### config.mk
export PLATFORM = asap7
export DESIGN_NAME = load_store_unit
export DESIGN_NICKNAME = d
export VERILOG_FILES = /design/src/rtl/load_store_unit.sv
export SDC_FILE = /design/constraint.sdc
export NUM_CORES = 1
export LEC_CHECK = 0
export BUFFER_PORTS_ARGS = -buffer_cell BUFx4_ASAP7_75t_R
export CORE_MARGIN = 0.5
export CORE_UTILIZATION = 52
export CORNER = TC
export CTS_BUF_LIST = BUFx8_ASAP7_75t_R
export CTS_CLUSTER_DIAMETER = 15
export CTS_CLUSTER_SIZE = 20
export DETAILED_ROUTE_END_ITERATION = 12
export PLACE_DENSITY = 0.79
export SYNTH_ARGS = -nofsm -noshare
export SYNTH_HDL_FRONTEND = slang
export SYNTH_SLANG_ARGS = --single-unit
### constraint.sdc
# times in ps, capacitances in fF
create_clock -name clk -period 310 [get_ports clk]
set_input_delay 62 -clock clk [delete_from_list [all_inputs] [get_ports clk]]
set_output_delay 62 -clock clk [all_outputs]
set_load 3 [all_outputs]
### src/rtl/load_store_unit.sv
// load_store_unit: RV32I load/store front end for a 32-bit, byte-addressable,
// write-first data memory with a synchronous read port. The unit handles one
// request at a time:
//   IDLE -> ACCESS -> RESP           stores (3 cycles)
//   IDLE -> ACCESS -> WAIT -> RESP   loads (4 cycles)
//   IDLE -> RESP                     rejected requests (2 cycles)
// Build option: define MISALIGN_TRAP_EN to reject misaligned half/word
// accesses with resp_err. When it is left undefined, the low offset bits are
// truncated and the access goes ahead.
module load_store_unit #(
  parameter int MEM_ADDR_WIDTH = 4
) (
  input  logic                      clk,
  input  logic                      rst_n,
  input  logic                      req_valid,
  output logic                      req_ready,
  input  logic                      req_we,
  input  logic [2:0]                req_funct3,
  input  logic [31:0]               req_addr,
  input  logic [31:0]               req_wdata,
  output logic                      resp_valid,
  output logic [31:0]               resp_rdata,
  output logic                      resp_err,
  output logic [3:0]                mem_byte_en,
  output logic [MEM_ADDR_WIDTH-1:0] mem_addr,
  output logic [31:0]               mem_din,
  input  logic [31:0]               mem_dout
);

  localparam logic [1:0] IDLE   = 2'd0;
  localparam logic [1:0] ACCESS = 2'd1;
  localparam logic [1:0] WAIT   = 2'd2;
  localparam logic [1:0] RESP   = 2'd3;

  // Access size, taken from funct3[1:0]
  localparam logic [1:0] SZ_BYTE = 2'b00;
  localparam logic [1:0] SZ_HALF = 2'b01;
  localparam logic [1:0] SZ_WORD = 2'b10;

  logic [1:0]                state_reg, state_next;
  logic                      we_reg;
  logic [2:0]                f3_reg;
  logic [1:0]                off_reg;
  logic [3:0]                be_reg;
  logic [MEM_ADDR_WIDTH-1:0] mem_addr_reg;
  logic [31:0]               mem_din_reg;
  logic [31:0]               resp_rdata_reg;
  logic                      resp_err_reg;

  // Request decode (combinational, used only while IDLE)
  logic [1:0]  size_in;
  logic [1:0]  off_in;
  logic [1:0]  off_use;
  logic        f3_legal;
  logic        misaligned_in;
  logic        trap_in;
  logic        err_in;
  logic [3:0]  be_in;
  logic [31:0] din_in;

  // Load extraction
  logic [7:0]  rd_lane [4];
  logic [7:0]  byte_sel;
  logic [15:0] half_sel;
  logic [31:0] load_data;

  // The memory only sees the word-address bits; anything above them wraps.
  logic unused_addr_hi;
  assign unused_addr_hi = ^req_addr[31:MEM_ADDR_WIDTH+2];

  assign size_in = req_funct3[1:0];
  assign off_in  = req_addr[1:0];

  // Legal: B/H/W in either direction, BU/HU only as loads.
  always_comb begin
    f3_legal = 1'b0;
    case (req_funct3)
      3'b000, 3'b001, 3'b010: f3_legal = 1'b1;
      3'b100, 3'b101:         f3_legal = ~req_we;
      default:                f3_legal = 1'b0;
    endcase
  end

  assign misaligned_in = ((size_in == SZ_HALF) && off_in[0]) ||
                         ((size_in == SZ_WORD) && (off_in != 2'b00));

`ifdef MISALIGN_TRAP_EN
  assign trap_in = misaligned_in;
`else
  assign trap_in = 1'b0;
`endif

  assign err_in = ~f3_legal | trap_in;

  // Drop the offset bits that the access size cannot use. When misaligned
  // requests are trapped this never changes an accepted request.
  always_comb begin
    off_use = off_in;
    case (size_in)
      SZ_HALF: off_use = {off_in[1], 1'b0};
      SZ_WORD: off_use = 2'b00;
      default: off_use = off_in;
    endcase
  end

  // Byte enables for the store lanes
  always_comb begin
    be_in = 4'b1111;
    case (size_in)
      SZ_BYTE: be_in = 4'b0001 << off_use;
      SZ_HALF: be_in = 4'b0011 << off_use;
      default: be_in = 4'b1111;
    endcase
  end

  // Lane replication of the store data and lane split of the read data
  generate
    for (genvar gi = 0; gi < 4; gi++) begin : g_lane
      assign din_in[8*gi +: 8] = (size_in == SZ_BYTE) ? req_wdata[7:0] :
                                 (size_in == SZ_HALF) ? req_wdata[8*(gi%2) +: 8] :
                                                        req_wdata[8*gi +: 8];
      assign rd_lane[gi] = mem_dout[8*gi +: 8];
    end
  endgenerate

  assign byte_sel = rd_lane[off_reg];
  assign half_sel = off_reg[1] ? mem_dout[31:16] : mem_dout[15:0];

  // Sign/zero extension of the selected lane(s)
  always_comb begin
    load_data = mem_dout;
    case (f3_reg)
      3'b000:  load_data = {{24{byte_sel[7]}}, byte_sel};
      3'b100:  load_data = {24'd0, byte_sel};
      3'b001:  load_data = {{16{half_sel[15]}}, half_sel};
      3'b101:  load_data = {16'd0, half_sel};
      default: load_data = mem_dout;
    endcase
  end

  // Next-state logic
  always_comb begin
    state_next = state_reg;
    case (state_reg)
      IDLE:    if (req_valid) state_next = err_in ? RESP : ACCESS;
      ACCESS:  state_next = we_reg ? RESP : WAIT;
      WAIT:    state_next = RESP;
      RESP:    state_next = IDLE;
      default: state_next = IDLE;
    endcase
  end

  // State register
  always_ff @(posedge clk) begin
    if (!rst_n) begin
      state_reg <= IDLE;
    end else begin
      state_reg <= state_next;
    end
  end

  // Request capture and response registers. The response registers change
  // only on the edge that enters RESP, so they hold between responses.
  always_ff @(posedge clk) begin
    if (!rst_n) begin
      we_reg         <= 1'b0;
      f3_reg         <= 3'b000;
      off_reg        <= 2'b00;
      be_reg         <= 4'b0000;
      mem_addr_reg   <= '0;
      mem_din_reg    <= 32'd0;
      resp_rdata_reg <= 32'd0;
      resp_err_reg   <= 1'b0;
    end else begin
      case (state_reg)
        IDLE: begin
          if (req_valid) begin
            we_reg  <= req_we;
            f3_reg  <= req_funct3;
            off_reg <= off_use;
            if (err_in) begin
              resp_err_reg   <= 1'b1;
              resp_rdata_reg <= 32'd0;
            end else begin
              mem_addr_reg <= req_addr[MEM_ADDR_WIDTH+1:2];
              mem_din_reg  <= din_in;
              be_reg       <= be_in;
            end
          end
        end
        ACCESS: begin
          if (we_reg) begin
            resp_err_reg   <= 1'b0;
            resp_rdata_reg <= 32'd0;
          end
        end
        WAIT: begin
          resp_err_reg   <= 1'b0;
          resp_rdata_reg <= load_data;
        end
        default: ;
      endcase
    end
  end

  // Outputs. Reset gates the write strobe and the response combinationally
  // so an aborted request can neither write nor complete.
  assign req_ready   = (state_reg == IDLE) && rst_n;
  assign resp_valid  = (state_reg == RESP) && rst_n;
  assign mem_byte_en = (rst_n && (state_reg == ACCESS) && we_reg) ? be_reg : 4'b0000;
  assign mem_addr    = mem_addr_reg;
  assign mem_din     = mem_din_reg;
  assign resp_rdata  = resp_rdata_reg;
  assign resp_err    = resp_err_reg;

endmodule

# Yosys cells after proc, flatten, opt, wreduce, memory -nomap -nowiden
# Index checks and enable logic that the tools add are counted.
# word_totals
reg_bits	81
output_inout_bits	75
# classes
mux	26
n_bitwise	2
reduce_logical	14
n_lt_le_gt_ge	1
eq_ne	15
shift	2
# ops
op	count
$pmux W32 S4	1
$mux W32	3
$pmux W32 S3	1
$mux W8	7
$bmux W8 S2	1
$mux W16	1
$eq A3 B3 Y1 const B	4
$pmux W2 S4	1
$pmux W4 S2	1
$eq A2 B2 Y1 const B	3
$eq A3 B1 Y1 const B	2
$logic_not A3 Y1	2
$ne A2 B2 Y1 const B	3
$eq A2 B1 Y1 const B	2
$logic_and A1 B1 Y1	4
$logic_not A2 Y1	2
$mux W1	4
$mux W2	2
$mux W4	1
$pmux W2 S2	1
$reduce_and A4 Y1	1
$shl A1 B2 Y4 const A	1
$shl A2 B2 Y4 const A	1
$eq A3 B2 Y1 const B	1
other kinds (10)	10

# Longest topological paths before layout
# Gate-level depths: netlist (run 1).
# logic_depth
depth_word	6
ltp_mapped	7
depth_no_buf	5

# Least setup slack after synthesis (run 1)
# No wires, ideal clock.
# synth_timing
kind	register to register
startpoint	register state_reg[1]
endpoint	register be_reg[0]
arrival_ps	239.2
path_stages_with_launch	8
setup_ps	20.2
path_buffers	2
path_slack_ps	50.6
path_cell_list	DFFHQNx1 > NAND2x2 > OR2x2 > AO21x2 > BUFx6f > BUFx6f > NAND2x1 > AND3x2
# synth_via
elab_chain_len	2
# synth_lines
element	line_no	source
from (decl)	40	logic [1:0] state_reg, state_next;
from (signal assigned)	158	state_reg <= state_next;
$logic_not A2 Y1	175	case (state_reg)
$reduce_and A3 Y1 (no line)	n/a	
to (signal assigned)	187	be_reg <= be_in;
to (decl)	44	logic [3:0] be_reg;
# No other way between the ends.
# A chain may end at the register's enable or synchronous reset.

# Worst setup path after layout (run 1)
# layout_timing
startpoint	register state_reg[0]
endpoint	output mem_byte_en[1]
# layout_via
elab_chain_len	4
# layout_lines
element	line_no	source
$eq A2 B1 Y1	210	assign mem_byte_en = (rst_n && (state_reg == ACCESS) && we_reg) ? be_reg : 4'b0000;
$logic_and A1 B1 Y1 (2 in series)	210	
$mux W4	210	
to (decl)	24	output logic [3:0] mem_byte_en,
# No other way between the ends.

==> results of run 1 <==
## cells in the mapped netlist (all sizes together)
master   n
AND2    39
AND3    10
AND4     2
AO21    41
AO221    8
AO222   13
AO31     1
AO32     8
AOI21    1
AOI211   3
AOI22    1
BUF     29
DFFHQN  81
INV     98
MAJ      1
NAND2   45
NOR2     5
OA21     4
OA211   60
OAI21    3
OAI22   18
OR2     15
OR3      4
OR4      3
## cell type report
class | count | area, um2 | share of cell area [%]
clock buffer | 9 | 1.575 | 1.973
clock inverter | 6 | 0.4374 | 0.5479
inverter | 98 | 4.316 | 5.406
multi-input combinational | 285 | 30.46 | 38.16
sequential | 81 | 23.63 | 29.61
tap | 78 | 2.274 | 2.849
timing repair buffer | 168 | 17.13 | 21.46
## worst paths after layout
check,start,endpoint,cells after the start
min,mem_dout[13],resp_rdata[13],3
max,state_reg[0],mem_byte_en[1],4
min reg2reg,resp_rdata[25],resp_rdata[25],1
max reg2reg,off_reg[1],resp_rdata[21],5
## routing by layer
layer | GRT usage, % | vias up | wire length, um
M3 | 22.15 | 355 | 612
M7 | 0 | - | 0
M6 | 0 | 0 | 0
M1 | - | 1994 | -
M2 | 28.73 | 2637 | 507
M4 | 3.582 | 113 | 143
M5 | 5.619 | 0 | 92
## timing repair
action / CTS / global route
resized for setup: 6 / 0
setup endpoints to repair: 4 / 4
setup buffers: 2 / 1
pin swaps: 1 / 0
## cell families (layout without fill, tap and decap cells)
family | after synthesis | in the layout | share of synthesized area [%]
adders and majority gates | 1 | 1 | 0.2157
AOI/OAI and AO/OA | 161 | 161 | 31.85
DFF | 81 | 81 | 38.82
and+or+nand+nor | 123 | 123 | 18.00
buffers and inverters | 127 | 281 | 11.12
## stage by stage
step	power (mW)	instances
floorplan	0.5809	493
global placement	0.6641	707
detailed placement	0.6665	707
CTS	0.8787	724
global route	0.9031	725
finish	0.8778	725
## power breakdown
part / total, mW / leakage (nW) / switching (mW) / internal, mW
Combinational: 0.284 / 56.8 / 0.131 / 0.153
Sequential: 0.375 / 18.1 / 0.0203 / 0.355
Clock: 0.218 / 2.61 / 0.112 / 0.106
## worst max-delay path, stage by stage (launching register included)
cell	delay, ps
DFFHQNx1	58
BUFx3	25
OR4x1	54
NOR2x1	20
BUFx4f	23
==> summary.txt, run 1 <==
Die
  • Rows: 39
  • Die Area: 139.6 um2
  • I/O Pins: between 150 and 200
  • CORE AREA: 113.2 um2
  • DIE HEIGHT: 11.82 um
  • Initial core utilization: 53.77%
  • Die width: around 12 um

Detailed routing
  • Post-Route WL: around 1400 um
  • Drt pass-1 iters: 3
  • Vias: 5099
  • DR iter-0 viols: about 170
  • DRT antenna net count: 0
  • Drt via density: 7.033
  • Routed length per instance: 1.870 um
  • DRC violations left: 0

Clock network
  • Clock Latency Late Sink: 54 ps
  • Longest Clk Path Bufs: 2
  • Clock sinks: 81
  • H-tree lvl count: 3
  • CTS Hold Bufs: 0
  • Cts bufs inserted: 9
  • CTS root buffer: BUFx8
  • CTS tree: built
  • Clock-pin transition on the worst setup and hold timing paths: approximately 16 ps

Finish
  • Fin nets: 746
  • Design area: 79.83 um2
  • Fin util: 70.55%
  • Share of layout cells above drive strength 1: 50.08%
  • Syn-to-layout area delta: 31.20%
  • Fillers: 636
  • Most frequent cells in the layout: BUFx4, INVx1, DFFHQNx1, OA211x2, NAND2x1
  • Diode count: 0
  • Commonest non-fill, non-tap cell in the layout: BUFx4

Setup path
  • CP startpoint kind: register
  • Crit path max fanout: 4
  • Worst Setup End Kind: primary output
  • Setup slack, reg-to-reg: 31 ps
  • WP data required: 248 ps
  • Worst Path Arrival: 233 ps
  • Setup Crit Path Kind: reg -> out

Global routing
  • Global Route Usage Sum: 12.13%
  • Largest net degree at the start of global routing: 61
  • Vias in the first global route: around 4800
  • First-pass GRT wire length: 2169 um
  • GRT overflow: 0

Timing
  • Smallest setup slack after layout: 14.63 ps
  • Min Tclk post-route: 295.4 ps
  • Relative slew margins: 72.58%
  • Final period util: between 90% and 100%
  • Clk_skew: 3.340 ps
  • Fin. max-slew vios: 0
  • Max Fclk: between 3000 and 4000 MHz
  • Final hold vios: 0
  • RSZ-0062 raised after global routing: false
  • Final setup violation count: 0
  • Setup Total Neg Slack: 0 ps
  • Slew @ Worst Pin: about 88 ps
  • Final hold slack: 39.04 ps

Run
  • Max_cap viols: 0

Placement
  • Placer congestion estimate: 0.5656
  • Port Buffers: 151
  • DP HPWL: between 1000 and 1500 um
  • Placement Cell Area: 77.46 um2
  • Setup WS pre-CTS: 24.75 ps

Synth
  • Synth top area share: 38.82%
  • Synth Cell Area: 60.84 um2
  • Synthesized net count: 596
  • Mapped Cells: roughly 500
  • Area contributors post-synth: DFFHQNx1, OA211x2, INVx1
  • Post-synthesis sequential area ratio: 38.82%
  • Library cells used by synthesis: 31
  • Yosys top cell by area: DFFHQNx1
  • FF+latch count, synth: slightly above 80
  • YS warnings: 1
  • Synthesized area per cell: ~0.12 um2

Status
  • Outcome: finished clean

Power
  • Maximum VDD drop: 0.007250 V
  • Power density over cell area: 11000 nW/um2
  • P_leak: just under 80 nW

Min path
  • Class of the worst hold path: in -> reg
No activity file was read; power rests on OpenSTA's default activity.
==> run 2, diff against run 1 <==
Settings changed: PLACE_DENSITY 0.79 to 0.83.
==> run 2 against run 1 <==
Compared with the run above: die area did not move; register-to-register slack hardly changed; clock-buffer cell count is 1 higher; combinational power about the same; global-route usage shrank 0.24 points; largest cell class unchanged; largest power group unchanged.
==> summary.txt, run 2 (same netlist as run 1, synthesis figures left out) <==
Status
  • Outcome: finished clean (unchanged)

Die
  • CORE AREA: 113.2 um2 (unchanged)
  • Rows: 39 (unchanged)
  • Die Area: 139.6 um2 (unchanged)
  • DIE HEIGHT: 11.82 um (unchanged)
  • Initial core utilization: 53.77% (unchanged)
  • Die width: 11.82 um (unchanged)
  • I/O Pins: 178 (unchanged)

Power
  • Sw power: 263.3 uW (was 263.2 uW)
  • Power density over cell area: 11110 nW/um2 (was 11000 nW/um2)
  • Combinational share of power: 32.1% (was 32.4%)
  • Clock network fraction of design power: 25.8% (was 24.9%)
  • Share of power burned in registers: 42.1% (was 42.8%)
  • P_int: 625.4 uW (was 614.5 uW)
  • Sw frac: 29.62% (was 29.98%)
  • P_leak: 77.86 nW (was 77.49 nW)
  • Maximum VDD drop: 0.006039 V (was 0.007250 V)

Timing
  • Final setup violation count: 0 (unchanged)
  • Setup Total Neg Slack: 0 ps (unchanged)
  • Clk_skew: 2.847 ps (was 3.340 ps)
  • Relative slew margins: 71.54% (was 72.58%)
  • Min Tclk post-route: 299.0 ps (was 295.4 ps)
  • Fin. max-slew vios: 0 (unchanged)
  • Final hold vios: 0 (unchanged)
  • RSZ-0062 raised after global routing: false (unchanged)
  • Slew @ Worst Pin: 91.07 ps (was 87.75 ps)
  • Max Fclk: 3345 MHz (was 3386 MHz)
  • Final period util: 96.45% (was 95.28%)

Global routing
  • Global Route Usage Sum: 11.89% (was 12.13%)
  • GRT overflow: 0 (unchanged)
  • Largest net degree at the start of global routing: 61 (unchanged)
  • First-pass GRT wire length: 2135 um (was 2169 um)
  • Vias in the first global route: 4726 (was 4813)

Placement
  • Placer congestion estimate: 0.5474 (was 0.5656)
  • Placed cells: 708 (was 707)
  • Port Buffers: 151 (unchanged)
  • DP HPWL: 1056 um (was 1041 um)

Finish
  • Final cell count without fillers: 725 (unchanged)
  • Fillers: 581 (was 636)
  • Commonest non-fill, non-tap cell in the layout: BUFx4 (unchanged)
  • Fin nets: 746 (unchanged)
  • Diode count: 0 (unchanged)
  • Syn-to-layout area delta: 31.49% (was 31.20%)
  • Most frequent cells in the layout: BUFx4, INVx1, DFFHQNx1, OA211x2, NAND2x1 (unchanged)
  • Share of layout cells above drive strength 1: 49.92% (was 50.08%)
  • Fin util: 70.70% (was 70.55%)

Min path
  • Class of the worst hold path: in -> reg (unchanged)
  • Hold Path Sink: resp_rdata[13] (unchanged)
  • Hold_sp: mem_dout[13] (unchanged)
  • Hold Path Depth: 3 (unchanged)

Setup path
  • Crit path max fanout: 10 (was 4)
  • RR Startpoint: off_reg[1] (unchanged)
  • Bufs and invs on worst path: 2 (unchanged)
  • CP startpoint kind: register (unchanged)
  • Max incr delay on CP: 57 ps (was 58 ps)
  • Worst R2R Path Depth: 5 (unchanged)
  • Setup slack, reg-to-reg: 30 ps (was 31 ps)
  • Worst Path Arrival: 237 ps (was 233 ps)
  • Worst path slowest cell: DFFHQNx1 (unchanged)
  • Critical path, cell by cell: BUFx6f -> OR4x1 -> NOR2x1 -> BUFx4 (was BUFx3 -> OR4x1 -> NOR2x1 -> BUFx4f)
  • CP top delay family: simple AND/OR/NAND/NOR gates (unchanged)
  • Worst Setup End Kind: primary output (unchanged)
  • WP data required: 248 ps (about the same)
  • Setup Crit Path Kind: reg -> out (unchanged)
  • Critical Path Start: state_reg[0] (unchanged)
  • RR Endpoint: resp_rdata[27] (was resp_rdata[21])

Detailed routing
  • M2 WL: 483 um (was 507 um)
  • M4 WL: 164 um (was 143 um)
  • DR iter-0 viols: 133 (was 166)
  • Drt via density: 7.032 (was 7.033)
  • Drt pass-1 iters: 4 (was 3)
  • DRT antenna net count: 0 (unchanged)
  • Vias: 5098 (was 5099)
  • Post-Route WL: 1355 um (was 1356 um)
  • DRC violations left: 0 (unchanged)
  • Routed length per instance: 1.869 um (was 1.870 um)
  • Top Metal Used: M5 (unchanged)
  • M3 wire length: 636 um (was 612 um)

Run
  • Max_cap viols: 0 (unchanged)

Clock network
  • Clock-pin transition on the worst setup and hold timing paths: 16 ps (about the same)
  • CTS root buffer: BUFx8 (unchanged)
  • Clock Latency Late Sink: 53 ps (was 54 ps)
  • Longest Clk Path Bufs: 2 (unchanged)
  • CTS tree: built (unchanged)
  • Cts bufs inserted: 9 (unchanged)
  • H-tree lvl count: 3 (unchanged)
  • Clock sinks: 81 (unchanged)
==> run 2: cell type report <==
type	instances	area, um2	area share, %
multi-input cells	285	30.46	38.07
inverters	98	4.301	5.376
repair buffers	168	17.19	21.49
flip-flops and latches	81	23.63	29.54
clock inverters	5	0.3937	0.4921
clock buffers	10	1.750	2.187
well taps	78	2.274	2.843
==> run 2: per-stage QoR <==
step | hold slack (ps) | total power, mW | cell area, um2 | setup WS (ps)
CTS | 37.46 | 0.8901 | 79.94 | 6.426
global placement | 51.79 | 0.6649 | 77.61 | 31.99
finish | 38.59 | 0.8888 | 80.00 | 11.02
global route | 37.12 | 0.9125 | 80.00 | 2.948
detailed placement | 52.24 | 0.6677 | 77.61 | 27.96
floorplan | 50.58 | 0.5809 | 60.84 | 50.65
==> run 2: worst reg2reg max path: cells and delay by family (launching register included) <==
family / cells / stage delay (ps)
AO/OA/AOI/OAI: 3 / 97
AND/OR/NAND/NOR: 2 / 85
flip-flops: 1 / 83
==> run 2: repair_timing <==
action | in CTS | in global routing
pin swaps | 1 | 1
setup endpoints to repair | 4 | 1
setup buffers | 2 | 0
hold buffers | 0 | 0
resized for setup | 1 | 1
endpoints found under the hold margin | 0 | 0
==> run 2: how the worst max path moves through the flow <==
stage,to,depth (start not counted),slack (ps)
3_5_place_dp,mem_din[16],6,28
6_report,mem_byte_en[0],4,11
4_1_cts,mem_byte_en[0],4,6
3_3_place_gp,resp_rdata[24],6,32
5_1_grt,mem_byte_en[0],4,3
2_1_floorplan,be_reg[0],7,51
==> run 2: per-layer routing <==
metal	global-route usage, %	vias to the layer above
M1	-	1994
M2	27.32	2590
M3	23.04	408
M4	3.494	106
M5	4.688	0
M6	0	0
M7	0	-
==> run 2: power groups by stage <==
stage / Sequential [mW] / Combinational, mW / Clock (mW)
final: 0.374 / 0.285 / 0.229
after global routing: 0.376 / 0.297 / 0.240
after CTS: 0.374 / 0.285 / 0.230
after detailed placement: 0.386 / 0.282 / 0
after global placement: 0.385 / 0.279 / 0
after floorplan: 0.383 / 0.198 / 0
==> run 3, diff against run 2 <==
Settings changed: ABC_AREA set to 1, CORE_UTILIZATION 52 to 54, PLACE_DENSITY 0.83 to 0.84.
==> run 3 against run 2 <==
Compared with the run above: sequential power fell by 2%; cell count rose by 12%; fmax rose by 2.3%; first-iteration DRC count rose by 3.8%; clock-buffer cell count rose by 1; area after synthesis rose by 16%; clock skew rose by 0.082 ps; utilization fell by 1.9 points; via count rose by 7.1%; setup slack improved by 6.7 ps.
==> summary.txt, run 3 <==
Synth
  • FF+latch count, synth: 81 (unchanged)
  • Top FF cell, synth: DFFHQNx1 (unchanged)
  • Synthesized net count: 692 (was 596)
  • Synthesized area per cell: 0.1203 um2 (was 0.1234 um2)
  • Synth Cell Area: 70.87 um2 (was 60.84 um2)
  • Area contributors post-synth: DFFHQNx1, OAI21x1, AOI21x1 (was DFFHQNx1, OA211x2, INVx1)
  • Library cells used by synthesis: 26 (was 31)
  • Post-synthesis sequential area ratio: 33.33% (was 38.82%)
  • YS warnings: 1 (unchanged)
  • Yosys top cell by area: DFFHQNx1 (unchanged)
  • Synth top area share: 33.33% (was 38.82%)
  • FFs w/ async S/R, synth: 0% (unchanged)
  • Most frequent cell after synthesis: OAI21x1 (was INVx1)
  • Mapped Cells: 589 (was 493)
  • Synth cell count leaders: OAI21x1, INVx1, DFFHQNx1 (was INVx1, DFFHQNx1, OA211x2)

Timing
  • RSZ-0062 raised after global routing: false (unchanged)
  • Max Fclk: 3421 MHz (was 3345 MHz)
  • Min Tclk post-route: 292.3 ps (was 299.0 ps)
  • Final setup violation count: 0 (unchanged)
  • Final hold slack: 37.01 ps (was 38.59 ps)
  • Slew @ Worst Pin: 155.3 ps (was 91.07 ps)
  • Relative slew margins: 51.45% (was 71.54%)
  • Final hold vios: 0 (unchanged)
  • Setup Total Neg Slack: 0 ps (unchanged)
  • Fin. max-slew vios: 0 (unchanged)
  • Clk_skew: 2.929 ps (was 2.847 ps)
  • Final period util: 94.30% (was 96.45%)

Clock network
  • CTS tree: built (unchanged)
  • Clock sinks: 81 (unchanged)
  • Clock-pin transition on the worst setup and hold timing paths: 17 ps (was 16 ps)
  • Gates resized, CTS repair: 0 (was 1)
  • CTS root buffer: BUFx8 (unchanged)
  • Setup Buffers After CTS: 0 (was 2)
  • CTS Hold Bufs: 0 (unchanged)
  • Clock Latency Late Sink: 54 ps (was 53 ps)
  • Cts bufs inserted: 9 (unchanged)
  • H-tree lvl count: 3 (unchanged)
  • Longest Clk Path Bufs: 2 (unchanged)

Detailed routing
  • DRC violations left: 0 (unchanged)
  • M4 WL: 159 um (was 164 um)
  • Routed length per instance: 1.815 um (was 1.869 um)
  • Drt via density: 6.748 (was 7.032)
  • M2 WL: 522 um (was 483 um)
  • DRT antenna net count: 0 (unchanged)
  • Post-Route WL: 1468 um (was 1355 um)
  • Vias: 5459 (was 5098)
  • DR iter-0 viols: 138 (was 133)
  • Drt pass-1 iters: 4 (unchanged)
  • M3 wire length: 733 um (was 636 um)

Power
  • Maximum VDD drop: 0.005112 V (was 0.006039 V)
  • P_leak: 82.59 nW (was 77.86 nW)
  • Power density over cell area: 10370 nW/um2 (was 11110 nW/um2)

Die
  • I/O Pins: 178 (unchanged)
  • Rows: 42 (was 39)
  • Die Area: 155.2 um2 (was 139.6 um2)
  • DIE HEIGHT: 12.46 um (was 11.82 um)
  • CORE AREA: 129.2 um2 (was 113.2 um2)
  • Initial core utilization: 54.85% (was 53.77%)
  • Die width: 12.46 um (was 11.82 um)

Setup path
  • Setup slack, reg-to-reg: 28 ps (was 30 ps)
  • Worst Setup End Kind: primary output (unchanged)
  • Worst Path Arrival: 230 ps (was 237 ps)
  • WP data required: 248 ps (about the same)
  • RR Endpoint: resp_rdata[1] (was resp_rdata[27])
  • Worst R2R Path Depth: 6 (was 5)
  • RR Startpoint: off_reg[1] (unchanged)
  • CP startpoint kind: register (unchanged)
  • Setup Crit Path Kind: reg -> out (unchanged)
  • Crit path max fanout: 6 (was 10)
  • Critical Path Start: state_reg[0] (unchanged)

Global routing
  • Global Route Usage Sum: 12.22% (was 11.89%)
  • First-pass GRT wire length: 2402 um (was 2135 um)
  • GRT overflow: 0 (unchanged)
  • Vias in the first global route: 5314 (was 4726)
  • Largest net degree at the start of global routing: 47 (was 61)

Placement
  • DP HPWL: 1129 um (was 1056 um)
  • Placer congestion estimate: 0.5385 (was 0.5474)
  • Port Buffers: 151 (unchanged)

Finish
  • Fin nets: 824 (was 746)
  • Syn-to-layout area delta: 25.37% (was 31.49%)
  • Most frequent cells in the layout: BUFx4, OAI21x1, INVx1, DFFHQNx1, AOI21x1 (was BUFx4, INVx1, DFFHQNx1, OA211x2, NAND2x1)
  • Fillers: 687 (was 581)
  • Diode count: 0 (unchanged)
  • Commonest non-fill, non-tap cell in the layout: BUFx4 (unchanged)
  • Share of layout cells above drive strength 1: 31.45% (was 49.92%)

Status
  • Outcome: finished clean (unchanged)

Min path
  • Hold Path Depth: 3 (unchanged)
  • Hold_sp: req_addr[5] (was mem_dout[13])
  • Class of the worst hold path: in -> reg (unchanged)
  • Hold Path Sink: mem_addr[3] (was resp_rdata[13])

Run
  • Max_cap viols: 0 (unchanged)
-- run 3: cell count changes after synthesis, moves of 10 or more --
cell and delta:
NAND2x1 -14, AO222x2 -13, INVx1 +10, AO22x1 +10, OR2x2 -14, NOR2x1 +22, OA211x2 -60, OAI21x1 +106
AOI21x1 +76, AO21x1 -11
-- run 3: kinds of logic after synthesis --
family / share of synthesized area [%]
AO/OA/AOI/OAI: 41.14
buffers and inverters: 11.87
AND/OR/NAND/NOR: 13.66
flip-flops: 33.33
-- run 3: how the worst max path moves through the flow --
| stage | end | cells past startpoint |
|---|---|---|
| 3_3_place_gp | mem_addr[2] | 8 |
| 5_1_grt | mem_byte_en[1] | 3 |
| 6_report | mem_byte_en[2] | 3 |
| 3_5_place_dp | mem_addr[2] | 8 |
| 2_1_floorplan | resp_rdata[22] | 8 |
| 4_1_cts | mem_byte_en[3] | 3 |
-- run 3: cell type report --
cell class                      count  area, um2  share of cell area [%]
Clock buffer                       11      1.925                   2.166
Clock inverter                      4     0.3353                  0.3774
Sequential cell                    81      23.62                   26.58
Inverter                          109      4.811                   5.415
Multi-Input combinational cell    357      38.84                   43.72
Timing Repair Buffer              163      16.87                   18.99
Tap cell                           84      2.449                   2.757
-- run 3: metal layers --
layer / vias to the layer above / GRT usage, % / part of all wire (%)
M4: 78 / 4.562 / 11
M2: 2825 / 26.25 / 36
M1: 2182 / - / -
M3: 374 / 25.10 / 50
M5: 0 / 3.641 / 3.5
M6: 0 / 0 / 0
M7: - / 0 / 0
-- run 3: through the flow --
step	utilization (%)	instance area, um2	total power [mW]	setup slack (ps)	std cells
after floorplan	-	70.87	0.6118	60.66	589
after global placement	67.02	86.59	0.6887	35.19	794
after detailed placement	67.02	86.59	0.6923	32.66	794
after CTS	68.77	88.85	0.9248	17.67	809
after global routing	68.77	88.85	0.9505	8.409	809
final	68.77	88.85	0.9213	17.68	809
-- run 3: worst max-delay path, cell delays in order (launching register included) --
cell and delay [ps]:
DFFHQNx1 70, INVx1 34, AND5x1 44, BUFx4 28
-- run 3: report_power, final --
part / internal, mW / switching, mW / total (mW) / leakage [nW]
Combinational: 0.125 / 0.188 / 0.313 / 61.6
Sequential: 0.352 / 0.0162 / 0.368 / 18.0
Clock: 0.126 / 0.114 / 0.240 / 3.01
Total: 0.603 / 0.318 / 0.921 / 82.6
